## src/rtl/dff_pkg.sv

```systemverilog
// Shared helpers for the delay line: counter width function and the stage record macro.
// The macro lets each instance build its stage record at its own WIDTH.
`ifndef DFF_PKG_SV
`define DFF_PKG_SV

`define DFF_STAGE_T(W) struct packed { logic valid; logic [(W)-1:0] data; }

package dff_pkg;

    function automatic int occ_w(input int depth);
        return $clog2(depth + 1);
    endfunction

endpackage

`endif

```

## src/rtl/dff_pipe_delay_if.sv

```systemverilog
// Delay-line bus: advance/flush controls, input item, output item and occupancy.
// The master drives the controls and din; the slave (the delay line) returns dout and occupancy.
interface dff_pipe_delay_if
    import dff_pkg::*;
#(
    parameter int WIDTH = 8,
    parameter int DEPTH = 4
);
    logic                       en;
    logic                       flush;
    logic                       din_valid;
    logic [WIDTH-1:0]           din;
    logic                       dout_valid;
    logic [WIDTH-1:0]           dout;
    logic [occ_w(DEPTH)-1:0]    occupancy;

    modport master (
        output en, flush, din_valid, din,
        input  dout_valid, dout, occupancy
    );

    modport slave (
        input  en, flush, din_valid, din,
        output dout_valid, dout, occupancy
    );
endinterface

```

## src/rtl/dff_pipe_delay_en_stage.sv

```systemverilog
// One register stage: 1 cycle per enabled edge; holds when en=0, clr drops valid only.
// Priority rst > clr > en; data is never touched by clr.
module dff_en_stage #(
    parameter int               WIDTH     = 8,
    parameter logic [WIDTH-1:0] RESET_VAL = '0
) (
    input  logic             clk,
    input  logic             rst,
    input  logic             i_en,
    input  logic             i_clr,
    input  logic             i_valid,
    input  logic [WIDTH-1:0] i_data,
    output logic             o_valid,
    output logic [WIDTH-1:0] o_data
);
    logic             r_valid;
    logic [WIDTH-1:0] r_data;

    always_ff @(posedge clk) begin
        if (rst) begin
            r_valid <= 1'b0;
            r_data  <= RESET_VAL;
        end else if (i_clr) begin
            r_valid <= 1'b0;
        end else if (i_en) begin
            r_valid <= i_valid;
            r_data  <= i_data;
        end
    end

    assign o_valid = r_valid;
    assign o_data  = r_data;
endmodule

```

## src/rtl/dff_pipe_delay.sv

```systemverilog
// Stallable, flushable DEPTH-stage delay line: DEPTH enabled edges of latency, en=0 stalls every stage.
// Outputs come straight from the last stage register; occupancy is a registered running count.
module dff_pipe_delay
    import dff_pkg::*;
#(
    parameter int               WIDTH     = 8,
    parameter int               DEPTH     = 4,
    parameter logic [WIDTH-1:0] RESET_VAL = '0
) (
    input  logic          clk,
    input  logic          rst,
    dff_pipe_delay_if.slave bus
);
    localparam int OW = occ_w(DEPTH);

    typedef `DFF_STAGE_T(WIDTH) stage_t;

    stage_t          w_q [DEPTH];
    logic            w_enter;
    logic            w_leave;
    logic [OW-1:0]   r_occ;

    for (genvar g = 0; g < DEPTH; g++) begin : g_stage
        stage_t w_in;
        if (g == 0) begin : g_head
            assign w_in = {bus.din_valid, bus.din};
        end else begin : g_body
            assign w_in = w_q[g-1];
        end

        dff_en_stage #(
            .WIDTH     (WIDTH),
            .RESET_VAL (RESET_VAL)
        ) u_stage (
            .clk     (clk),
            .rst     (rst),
            .i_en    (bus.en),
            .i_clr   (bus.flush),
            .i_valid (w_in.valid),
            .i_data  (w_in.data),
            .o_valid (w_q[g].valid),
            .o_data  (w_q[g].data)
        );
    end

    // Enter and leave in the same edge cancel, so the count never needs a popcount tree.
    assign w_enter = bus.en & bus.din_valid;
    assign w_leave = bus.en & w_q[DEPTH-1].valid;

    always_ff @(posedge clk) begin
        if (rst || bus.flush) begin
            r_occ <= '0;
        end else begin
            r_occ <= r_occ + OW'(w_enter) - OW'(w_leave);
        end
    end

    assign bus.dout_valid = w_q[DEPTH-1].valid;
    assign bus.dout       = w_q[DEPTH-1].data;
    assign bus.occupancy  = r_occ;
endmodule

```

## src/flat_wrapper.sv

```systemverilog
// flat-port wrapper written by rule: the top's interface ports become plain ports
module dff_pipe_delay_flat import dff_pkg::*;
#(
    parameter int               WIDTH     = 8,
    parameter int               DEPTH     = 4,
    parameter logic [WIDTH-1:0] RESET_VAL = '0
)
  (clk, rst, bus_en, bus_flush, bus_din_valid, bus_din, bus_dout_valid, bus_dout, bus_occupancy);
  dff_pipe_delay_if #(.WIDTH(WIDTH), .DEPTH(DEPTH)) bus_i ();
  input  logic clk;
  input  logic rst;
  input wire logic [$bits(bus_i.en)-1:0] bus_en;
  input wire logic [$bits(bus_i.flush)-1:0] bus_flush;
  input wire logic [$bits(bus_i.din_valid)-1:0] bus_din_valid;
  input wire logic [$bits(bus_i.din)-1:0] bus_din;
  output wire logic [$bits(bus_i.dout_valid)-1:0] bus_dout_valid;
  output wire logic [$bits(bus_i.dout)-1:0] bus_dout;
  output wire logic [$bits(bus_i.occupancy)-1:0] bus_occupancy;
  assign bus_i.en = bus_en;
  assign bus_i.flush = bus_flush;
  assign bus_i.din_valid = bus_din_valid;
  assign bus_i.din = bus_din;
  assign bus_dout_valid = bus_i.dout_valid;
  assign bus_dout = bus_i.dout;
  assign bus_occupancy = bus_i.occupancy;
  dff_pipe_delay #(.WIDTH(WIDTH), .DEPTH(DEPTH), .RESET_VAL(RESET_VAL)) u_core (.clk(clk), .rst(rst), .bus(bus_i));
endmodule
```

## config.mk

```make
export PLATFORM = ihp-sg13g2
export DESIGN_NAME = dff_pipe_delay_flat
export DESIGN_NICKNAME = d
export VERILOG_FILES = /design/src/rtl/dff_pkg.sv /design/src/rtl/dff_pipe_delay_if.sv /design/src/rtl/dff_pipe_delay_en_stage.sv /design/src/rtl/dff_pipe_delay.sv /design/src/flat_wrapper.sv
export SDC_FILE = /design/constraint.sdc
export NUM_CORES = 1
export LEC_CHECK = 0
export BUFFER_PORTS_ARGS = -buffer_cell sg13g2_buf_4
export CAP_MARGIN = 40
export CORE_UTILIZATION = 29
export DETAILED_ROUTE_END_ITERATION = 10
export PLACE_DENSITY_LB_ADDON = 0.15
export SLEW_MARGIN = 20
export SYNTH_ARGS = -nofsm -noshare
export SYNTH_HDL_FRONTEND = slang
export SYNTH_SLANG_ARGS = --single-unit
export TNS_END_PERCENT = 100
```

## constraint.sdc

```tcl
create_clock -name clk -period 1.8 [get_ports clk]
set_clock_uncertainty 0.05 [all_clocks]
set_input_delay 0.36 -clock clk [delete_from_list [all_inputs] [get_ports clk]]
set_output_delay 0.36 -clock clk [all_outputs]
set_load 0.1 [all_outputs]
```

# Word-level counts from Yosys, hierarchy flattened

Cells that the tools add are included.

Register bits: 39
Latch bits: 0
Bits in writable memories: 0
ROM bits: 0
Input bits: 13
Output and inout bits: 12
Word-level logic and storage cells: 17
Memories kept: 0

$add $sub $neg: 2
$mul: 0
Div/mod/pow operators: 0
Magnitude comparators: 0
Equal/unequal tests: 0
Shift operators: 0
Muxes and demuxes: 0
Bitwise gates (word level): 3
Reduce and logical (&&, ||, !) cells: 3

Operators with widths:

| kind               | count |
|---|---|
| $add A3 B1 Y3      | 1 |
| $sub A3 B1 Y3      | 1 |
| $and A1 B1 Y1      | 2 |
| $reduce_and A2 Y1  | 1 |
| $reduce_or A2 Y1   | 1 |
| $logic_or A1 B1 Y1 | 1 |
| $not A1 Y1         | 1 |

# Logic depth before layout (Yosys ltp)

Gate-level depths: netlist of run 1.

Depth in word-level cells: 3
Depth in mapped cells: 5
Depth with buffers taken out: 4

# Modules after synthesis

Synthesis of run 1 repeated with hierarchy kept, for this count alone.

Cells, all modules: 187
Area, all modules: 3792.1 um2

By module, submodules not included:

| module         | instances | cells each | area each (um2) | seq. area each (um2) |
|---|---|---|---|---|
| dff_en_stage   | 4         | 41         | 858.2           | 440.9 |
| dff_pipe_delay | 1         | 23         | 359.2           | 147.0 |

# Worst setup path before layout of run 1

OpenSTA, ideal clock, no wires.

Kind: register to register
From: reg u_core.g_stage[3].u_stage.r_valid
To: reg u_core.r_occ[2] (netlist: u_core.bus.occupancy[2])
Library setup time: 0.123 ns
Arrival time: 0.995 ns
Data required time: 1.627 ns
Setup slack: 0.631 ns
Cell stages (with the launch flop): 5
Path buffers: 0
Period minus slack after synthesis: 1.169 ns
Cell sequence: dfrbpq_1 -> nor2b_1 -> a22oi_1 -> or3_2 -> a21oi_1

Cells in the longest elaborated chain, start to end: 2

RTL lines:

| item                   | line                          | source |
|---|---|---|
| from (decl)            | dff_pipe_delay_en_stage.sv:16 | `logic r_valid;` |
| from (signal assigned) | dff_pipe_delay_en_stage.sv:26 | `r_valid <= i_valid;` |
| $and A1 B1 Y1          | dff_pipe_delay.sv:48          | `assign w_leave = bus.en & w_q[DEPTH-1].valid;` |
| $sub A3 B1 Y3          | dff_pipe_delay.sv:54          | `r_occ <= r_occ + OW'(w_enter) - OW'(w_leave);` |
| to (signal assigned)   | dff_pipe_delay.sv:54          |  |
| to (decl)              | dff_pipe_delay.sv:21          | `logic [OW-1:0] r_occ;` |

Every way passes these cells.
A chain may end at the register's enable or synchronous reset.

# Final worst setup path of run 1

From: reg u_core.g_stage[3].u_stage.r_valid
To: out bus_dout_valid

RTL lines:

| item      | line               | source |
|---|---|---|
| to (decl) | flat_wrapper.sv:16 | `output wire logic [$bits(bus_i.dout_valid)-1:0] bus_dout_valid;` |

No word-level cell between the ends.

==> qor.txt, run 1 <==
critical path depth = 1
I/O pin count = 25
row cnt = 28
htree depth = 3
Final Max Slew Viols = 0
Final Hold Vio Count = 0
antenna viol nets, final = 0
Synth top area share = 55.4%
Clk Latency, worst-skew pair = 0.22 ns
Mapped Area = 3450 um2
gpl congestion = 0.454
CP bufs+invs = 1
Layout area overhead = 19.9%
Util after Layout = 36.0%
crit path max fanout = 6
post-synthesis sequential area ratio = 55.4%
wl on Metal2 = 2.50 mm
Metal4 usage = 0%
clock slew at reported path FFs = 0.04 ns
R2R Path Start = u_core.g_stage[3].u_stage.o_valid
GRT overflow = 0
Tmin final = 1.10 ns
CP Data Required Time = 1.39 ns
Top Usage Layer GRT = Metal2
max-fanout violation count = 0
CTS tree = done
Vias/cell = 4.87
die height = 144 um
Fmax = 910 MHz
fin crit share = 61.0%
Metal2 Use GR = 8.16%
Combinational Power Share = 5.2%
PortBufs = 24
top cells by area, synth = dfrbpq_1, a21oi_2, nand2_2, nand2_1, buf_8
Worst slew margin = 90.0%
Clock Sinks = 39
vias in the first global route = 1384
Sw Share = 15.4%
CP endpoint kind = output port
clock share of power = 22.9%
Max IR drop VDD = 5.38 mV
slew of the pin with the lowest slew margin = 0.251 ns
final setup fails = 0
well tap count = 0
fraction of layout cells with a size suffix above 1 = 37.9%
Mean Syn Cell Area = 19.0 um2
initial core utilization = 30.0%
area leader, netlist = dfrbpq_1
Critical Path End = bus_dout_valid
internal power = 1.40 mW
hold_ws = 0.242 ns
Setup Fix Bufs, Post-CTS = 0
R2R Setup Slk = 0.90 ns
critical path startpoint = u_core.g_stage[3].u_stage.o_valid
R2R depth = 4
initial antenna violation count = 0
count of cell types in the netlist = 23
# nets final = 270
grt Metal3 use = 6.09%
Root Driver = buf_4
GRT Resource Usage Total = 3.50%
core area = 11500 um2
Post-Place Setup Slack = 0.523 ns
Startpoint Class = register
Metal4 wire len = 15 um
Remaining DRCs = 0
first-pass GRT wire length = 8.06 mm
Leak = 473 nW
TritonCTS buffer count = 9
CTS Hold Buffers Added = 0
sequential share of power = 72.0%
Die ar. = 20800 um2
Die Width = 144 um
Yosys Warn Count = 1
CP max stage cell = dfrbpq_1
ant diodes = 0
# Max-Cap Violations = 0
setup ws final = 0.702 ns
Power Density = 400 nW/um2
Critical Setup Path Class = register to output port
Final Total Pwr = 1.66 mW
worst min path class = register to register
crit-path max cell delay = 0.26 ns
most common cell in the synthesized netlist = nand2_1
final setup TNS = 0 ns
Crit path max-delay family = flip-flops
RSZ-0062 raised after global routing = false
CTS-repair resized insts = 0
Detailed Route Iter0 Violations = 58
routed len/inst = 18.8 um
Yosys reg bits = 39
dominant register cell in the synthesized netlist = dfrbpq_1
Metal3 routed WL = 2.29 mm
largest net degree at the start of global routing = 9
status = complete, no violations
HPWL Detailed = 3.55 mm
reg2reg end = u_core.bus.occupancy[2]
WL final = 4.81 mm
crit path DAT = 0.69 ns
Sw Pwr = 0.255 mW
routed via count = 1247
DRT Pass-1 Iters = 3
Critical Path, Cell by Cell = buf_4
Synth top cells by count = nand2_1, dfrbpq_1, a21oi_2, nand2_2, a21oi_1
Synth Instances = 182
Max Root-Sink Buffers = 2
## final cells by class
type                    count  area, um2
clock buffers               9        131
clock inverters             1       5.44
fillers                   753       7350
inverters                   2       23.6
multi-input cells         128       1330
flip-flops and latches     39       1910
tie cells                  39        283
repair buffers             38        452
## kinds of logic after synthesis
| group | after synthesis | share of synthesized area (%) |
|---|---|---|
| mux | 2 | 1.05 |
| buf+inv | 14 | 5.84 |
| simple gates | 85 | 21.6 |
| compound gates | 39 | 15.0 |
| flops | 39 | 55.4 |
| other cells | 1 | 0.210 |
| xor+xnor | 2 | 0.842 |
## worst min path at each step
stage / start / endpoint / cells past startpoint
after detailed placement: u_core.g_stage[0].u_stage.o_data[0] / u_core.g_stage[1].u_stage.o_data[0] / 2
after floorplan: u_core.g_stage[2].u_stage.o_valid / u_core.g_stage[3].u_stage.o_valid / 2
after CTS: bus_din[7] / u_core.g_stage[0].u_stage.o_data[7] / 3
after global placement: u_core.g_stage[0].u_stage.o_data[0] / u_core.g_stage[1].u_stage.o_data[0] / 2
final: u_core.g_stage[2].u_stage.o_data[7] / u_core.g_stage[3].u_stage.o_data[7] / 2
after global routing: bus_din[7] / u_core.g_stage[0].u_stage.o_data[7] / 3
## layer usage
metal | part of all wire [%] | vias up
Metal1 | - | 729
Metal3 | 48 | 4
Metal4 | 0.31 | 0
Metal2 | 52 | 514
Metal5 | 0 | -
## flip-flops by register name, summed over array words and instances, names as in the netlist
name                            cells
u_core.bus.occupancy                3
u_core.g_stage.u_stage.o_data      32
u_core.g_stage.u_stage.o_valid      4
## power by group through the flow
stage               clock (mW)  sequential [mW]  combinational (mW)
detailed placement           0             1.21              0.0863
global placement             0             1.21              0.0860
CTS                      0.401             1.19              0.0866
finish                   0.378             1.19              0.0854
floorplan                    0             1.21              0.0609
global route             0.437             1.19              0.0962
## through the flow
step | std cells | cell area, um2
2_1_floorplan | 220 | 3720
3_3_place_gp | 246 | 4000
3_5_place_dp | 246 | 4000
4_1_cts | 256 | 4140
5_1_grt | 256 | 4140
6_report | 256 | 4140
## cells in the final DEF, fill, tap and decap left out
cell,count
buf_2,1
and2_1,1
tiehi,39
nand2_2,30
nor2b_1,2
or3_2,1
a21oi_1,7
buf_4,33
nand2b_1,1
inv_1,2
or2_1,1
a21oi_2,30
o21ai_1,1
xnor2_1,2
buf_1,13
a22oi_1,1
inv_8,1
dfrbpq_1,39
nand2_1,43
nor2_1,5
nor2_2,1
mux2_1,2
(Power assumes the default switching activity.)
==> run 2, diff against run 1 <==
Clock period 1.8 ns to 1 ns, I/O delays scaled along.
==> qor.txt, run 2 (synthesis gave the netlist of run 1 again) <==
Power Density = 709 nW/um2 (was 400 nW/um2)
CTS Hold Buffers Added = 0 (unchanged)
# fillers = 759 (was 753)
clock slew at reported path FFs = 0.05 ns (was 0.04 ns)
RSZ-0062 raised after global routing = false (unchanged)
DRT Pass-1 Iters = 2 (was 3)
gpl congestion = 0.465 (was 0.454)
Leak = 461 nW (was 473 nW)
cell count after placement = 251 (was 246)
Detailed Route Iter0 Violations = 35 (was 58)
Root Driver = buf_4 (unchanged)
# nets final = 275 (was 270)
initial core utilization = 30.0% (unchanged)
vias in the first global route = 1397 (was 1384)
CP endpoint kind = output port (unchanged)
slew of the pin with the lowest slew margin = 0.239 ns (was 0.251 ns)
first-pass GRT wire length = 8.21 mm (was 8.06 mm)
Post-Place Setup Slack = 0.0672 ns (was 0.523 ns)
Clk Latency, worst-skew pair = 0.22 ns (about the same)
Critical Setup Path Class = register to output port (unchanged)
Final Max Slew Viols = 0 (unchanged)
ant diodes = 0 (unchanged)
WL final = 4.82 mm (was 4.81 mm)
Crit path max-delay family = flip-flops (unchanged)
hold_ws = 0.0845 ns (was 0.242 ns)
I/O pin count = 25 (unchanged)
core area = 11500 um2 (unchanged)
fraction of layout cells with a size suffix above 1 = 40.8% (was 37.9%)
crit-path max cell delay = 0.22 ns (was 0.26 ns)
CTS-repair resized insts = 0 (unchanged)
Fmax = 1140 MHz
commonest non-fill, non-tap cell in the layout = nand2_1 (unchanged)
Worst slew margin = 90.5% (was 90.0%)
Setup Fix Bufs, Post-CTS = 0 (unchanged)
GRT Resource Usage Total = 3.56% (was 3.50%)
Final Cell Area = 4370 um2 (was 4140 um2)
final setup fails = 0 (unchanged)
R2R Setup Slk = 0.16 ns (was 0.90 ns)
routed len/inst = 18.0 um (was 18.8 um)
Clock Sinks = 39 (unchanged)
placed cell area = 4190 um2 (was 4000 um2)
CP bufs+invs = 1 (unchanged)
die height = 144 um (unchanged)
status = complete, no violations (unchanged)
max-fanout violation count = 0 (unchanged)
Sequential Area = 1920 um2 (was 1910 um2)
Die ar. = 20800 um2 (unchanged)
antenna viol nets, final = 0 (unchanged)
final std cells w/o fill = 267 (was 256)
Startpoint Class = register (unchanged)
# Max-Cap Violations = 0 (unchanged)
Max Root-Sink Buffers = 2 (unchanged)
Tmin final = 0.877 ns
Critical Path, Cell by Cell = buf_4 (unchanged)
Vias/cell = 4.69 (was 4.87)
most frequent cells in the layout = nand2_1, tiehi, dfrbpq_1 (was nand2_1, dfrbpq_1, tiehi)
Final Hold Vio Count = 0 (unchanged)
final setup TNS = 0 ns (unchanged)
HPWL Detailed = 3.64 mm (was 3.55 mm)
routed via count = 1253 (was 1247)
Die Width = 144 um (unchanged)
CP Data Required Time = 0.75 ns (was 1.39 ns)
Multi-input gate area = 1330 um2 (unchanged)
GRT overflow = 0 (unchanged)
htree depth = 3 (unchanged)
CP max stage cell = dfrbpq_2 (was dfrbpq_1)
Layout area overhead = 26.8% (was 19.9%)
Final Total Pwr = 3.10 mW (was 1.66 mW)
initial antenna violation count = 0 (unchanged)
setup ws final = 0.123 ns (was 0.702 ns)
Max IR drop VDD = 4.23 mV (was 5.38 mV)
worst min path class = input pin to register (was register to register)
Largest register FFs = 32 (unchanged)
row cnt = 28 (unchanged)
CTS tree = done (unchanged)
TritonCTS buffer count = 9 (unchanged)
largest net degree at the start of global routing = 9 (unchanged)
crit path max fanout = 6 (unchanged)
well tap count = 0 (unchanged)
Remaining DRCs = 0 (unchanged)
fin crit share = 87.7%
crit path DAT = 0.63 ns (was 0.69 ns)
Util after Layout = 38.1% (was 36.0%)
PortBufs = 24 (unchanged)
-- run 2: cell types whose count changed in the layout (fill, tap and decap cells not counted) --
cell	change
buf_8	+4
dfrbpq_1	-3
buf_16	+2
buf_1	+2
dfrbpq_2	+3
buf_2	+2
buf_4	+1
-- run 2: where the power goes --
group	switching (mW)	internal (mW)
Sequential	0.00920	2.14
Combinational	0.106	0.0829
Clock	0.367	0.400
Total	0.483	2.62
-- run 2: final cells by class --
| cell class | instances | share of cell area, % |
|---|---|---|
| tie cells | 39 | 6.47 |
| inverters | 2 | 0.539 |
| clock inverters | 1 | 0.124 |
| multi-input cells | 128 | 30.4 |
| flip-flops and latches | 39 | 43.8 |
| clock buffers | 15 | 3.98 |
| repair buffers | 43 | 14.6 |
-- run 2: final timing paths --
kind                                                            end  cells past startpoint                           startpoint
worst min-delay path            u_core.g_stage[0].u_stage.o_data[7]                      3                           bus_din[7]
worst max-delay path                                 bus_dout_valid                      1    u_core.g_stage[3].u_stage.o_valid
worst min register to register  u_core.g_stage[1].u_stage.o_data[5]                      2  u_core.g_stage[0].u_stage.o_data[5]
worst max register to register              u_core.bus.occupancy[2]                      4    u_core.g_stage[3].u_stage.o_valid
-- run 2: layer usage --
layer	GRT usage [%]	wire [um]	vias to the layer above
Metal5	0	0	-
Metal4	0	0	0
Metal1	-	-	746
Metal2	8.45	2650	507
Metal3	6.05	2170	0
==> run 3, diff against run 2 <==
Settings changed: CORE_UTILIZATION 29 to 31.
==> qor.txt, run 3 (synthesis gave the netlist of run 1 again) <==
status = complete, no violations (unchanged)
Critical Path, Cell by Cell = buf_4 (unchanged)
Power Density = 724 nW/um2 (was 709 nW/um2)
Leak = 421 nW (was 461 nW)
sequential share of power = 69.6% (was 69.1%)
CP endpoint kind = output port (unchanged)
CP bufs+invs = 1 (unchanged)
initial antenna violation count = 0 (unchanged)
CP Data Required Time = 0.75 ns (about the same)
WL final = 4.93 mm (was 4.82 mm)
HPWL Detailed = 3.60 mm (was 3.64 mm)
I/O pin count = 25 (unchanged)
worst min path class = input pin to register (unchanged)
Metal4 wire len = 6 um (was 0 um)
fin crit share = 88.3% (was 87.7%)
Final Max Slew Viols = 0 (unchanged)
Setup Fix Bufs, Post-CTS = 0 (unchanged)
GRT overflow = 0 (unchanged)
first-pass GRT wire length = 8.20 mm (was 8.21 mm)
ant diodes = 0 (unchanged)
slew of the pin with the lowest slew margin = 0.222 ns (was 0.239 ns)
Final Cell Area = 4250 um2 (was 4370 um2)
wl on Metal2 = 2.81 mm (was 2.65 mm)
CP max stage cell = dfrbpq_2 (unchanged)
fraction of layout cells with a size suffix above 1 = 40.8% (about the same)
htree depth = 3 (unchanged)
clock share of power = 25.0% (was 24.8%)
critical path startpoint = u_core.g_stage[3].u_stage.o_valid (unchanged)
final setup TNS = 0 ns (unchanged)
Layout area overhead = 23.3% (was 26.8%)
# nets final = 273 (was 275)
Sw Pwr = 0.481 mW (was 0.483 mW)
PortBufs = 24 (unchanged)
Largest register FFs = 32 (unchanged)
Remaining DRCs = 0 (unchanged)
Combinational Power Share = 5.4% (was 6.1%)
row cnt = 27 (was 28)
largest net degree at the start of global routing = 9 (unchanged)
Max IR drop VDD = 11.0 mV (was 4.23 mV)
Root Driver = buf_4 (unchanged)
die height = 140 um (was 144 um)
TritonCTS buffer count = 9 (unchanged)
well tap count = 0 (unchanged)
R2R Path Start = u_core.g_stage[3].u_stage.o_valid (unchanged)
gpl congestion = 0.454 (was 0.465)
CTS Hold Buffers Added = 0 (unchanged)
most frequent cells in the layout = nand2_1, tiehi, buf_4, dfrbpq_1 (was nand2_1, tiehi, dfrbpq_1)
Critical Setup Path Class = register to output port (unchanged)
DRT Pass-1 Iters = 4 (was 2)
Die ar. = 19700 um2 (was 20800 um2)
Startpoint Class = register (unchanged)
Die Width = 140 um (was 144 um)
commonest non-fill, non-tap cell in the layout = nand2_1 (unchanged)
Crit path max-delay family = flip-flops (unchanged)
RSZ-0062 raised after global routing = false (unchanged)
core area = 10700 um2 (was 11500 um2)
final setup fails = 0 (unchanged)
placed cell area = 4070 um2 (was 4190 um2)
vias in the first global route = 1391 (was 1397)
CTS tree = done (unchanged)
routed len/inst = 18.6 um (was 18.0 um)
max-fanout violation count = 0 (unchanged)
Top Layer Used = Metal4 (was Metal3)
initial core utilization = 32.1% (was 30.0%)
Tmin final = 0.883 ns (was 0.877 ns)
Clock Sinks = 39 (unchanged)
# Max-Cap Violations = 0 (unchanged)
Fmax = 1130 MHz (was 1140 MHz)
Clk Latency, worst-skew pair = 0.22 ns (about the same)
CTS-repair resized insts = 0 (unchanged)
antenna viol nets, final = 0 (unchanged)
Sw Share = 15.6% (about the same)
GRT Resource Usage Total = 3.82% (was 3.56%)
internal power = 2.60 mW (was 2.62 mW)
Vias/cell = 4.67 (was 4.69)
crit-path max cell delay = 0.23 ns (was 0.22 ns)
clock slew at reported path FFs = 0.04 ns (was 0.05 ns)
crit path DAT = 0.63 ns (about the same)
routed via count = 1238 (was 1253)
crit path max fanout = 6 (unchanged)
Worst slew margin = 91.1% (was 90.5%)
Final Hold Vio Count = 0 (unchanged)
Max Root-Sink Buffers = 2 (unchanged)
Detailed Route Iter0 Violations = 36 (was 35)
hold_sp = bus_din[7] (unchanged)
Metal3 routed WL = 2.11 mm (was 2.17 mm)
run 3: cell count changes in the layout (fill, tap and decap cells not counted), sizes merged:
| cell | before | now |
|---|---|---|
| buf | 58 | 56 |
run 3: path summary, 6_finish.rpt:
check / endpoint / depth (start not counted) / slack (ns)
max: bus_dout_valid / 1 / 0.12
min: u_core.g_stage[0].u_stage.o_data[7] / 3 / 0.08
max reg2reg: u_core.bus.occupancy[2] / 4 / 0.16
min reg2reg: u_core.g_stage[1].u_stage.o_data[6] / 2 / 0.24
run 3: cell type report:
type / count / area [um2]
Clock inverter: 1 / 5.44
Fill cell: 688 / 6480
Multi-Input combinational cell: 128 / 1330
Clock buffer: 15 / 174
Inverter: 2 / 23.6
Timing Repair Buffer: 41 / 519
Sequential cell: 39 / 1920
Tie cell: 39 / 283
run 3: power groups by stage:
stage / registers [mW] / logic [mW] / clock network [mW]
floorplan: 2.18 / 0.110 / 0
CTS: 2.14 / 0.168 / 0.807
finish: 2.14 / 0.166 / 0.769
detailed placement: 2.17 / 0.167 / 0
global route: 2.14 / 0.186 / 0.868
global placement: 2.17 / 0.168 / 0
run 3: stage by stage:
step / hold slack [ns] / total power, mW / worst slack, ns / utilization, % / std cells
global route: 0.0598 / 3.20 / 0.0546 / 39.6 / 265
global placement: 0.230 / 2.34 / 0.0445 / 38.0 / 249
floorplan: 0.219 / 2.29 / 0.0255 / - / 220
detailed placement: 0.230 / 2.34 / 0.0390 / 38.0 / 249
finish: 0.0803 / 3.08 / 0.117 / 39.6 / 265
CTS: 0.0678 / 3.12 / 0.0956 / 39.6 / 265
run 3: metal layers:
layer   up-vias  global-route usage [%]
Metal3        2                    6.07
Metal1      736                       -
Metal5        -                       0
Metal2      500                    9.60
Metal4        0                       0
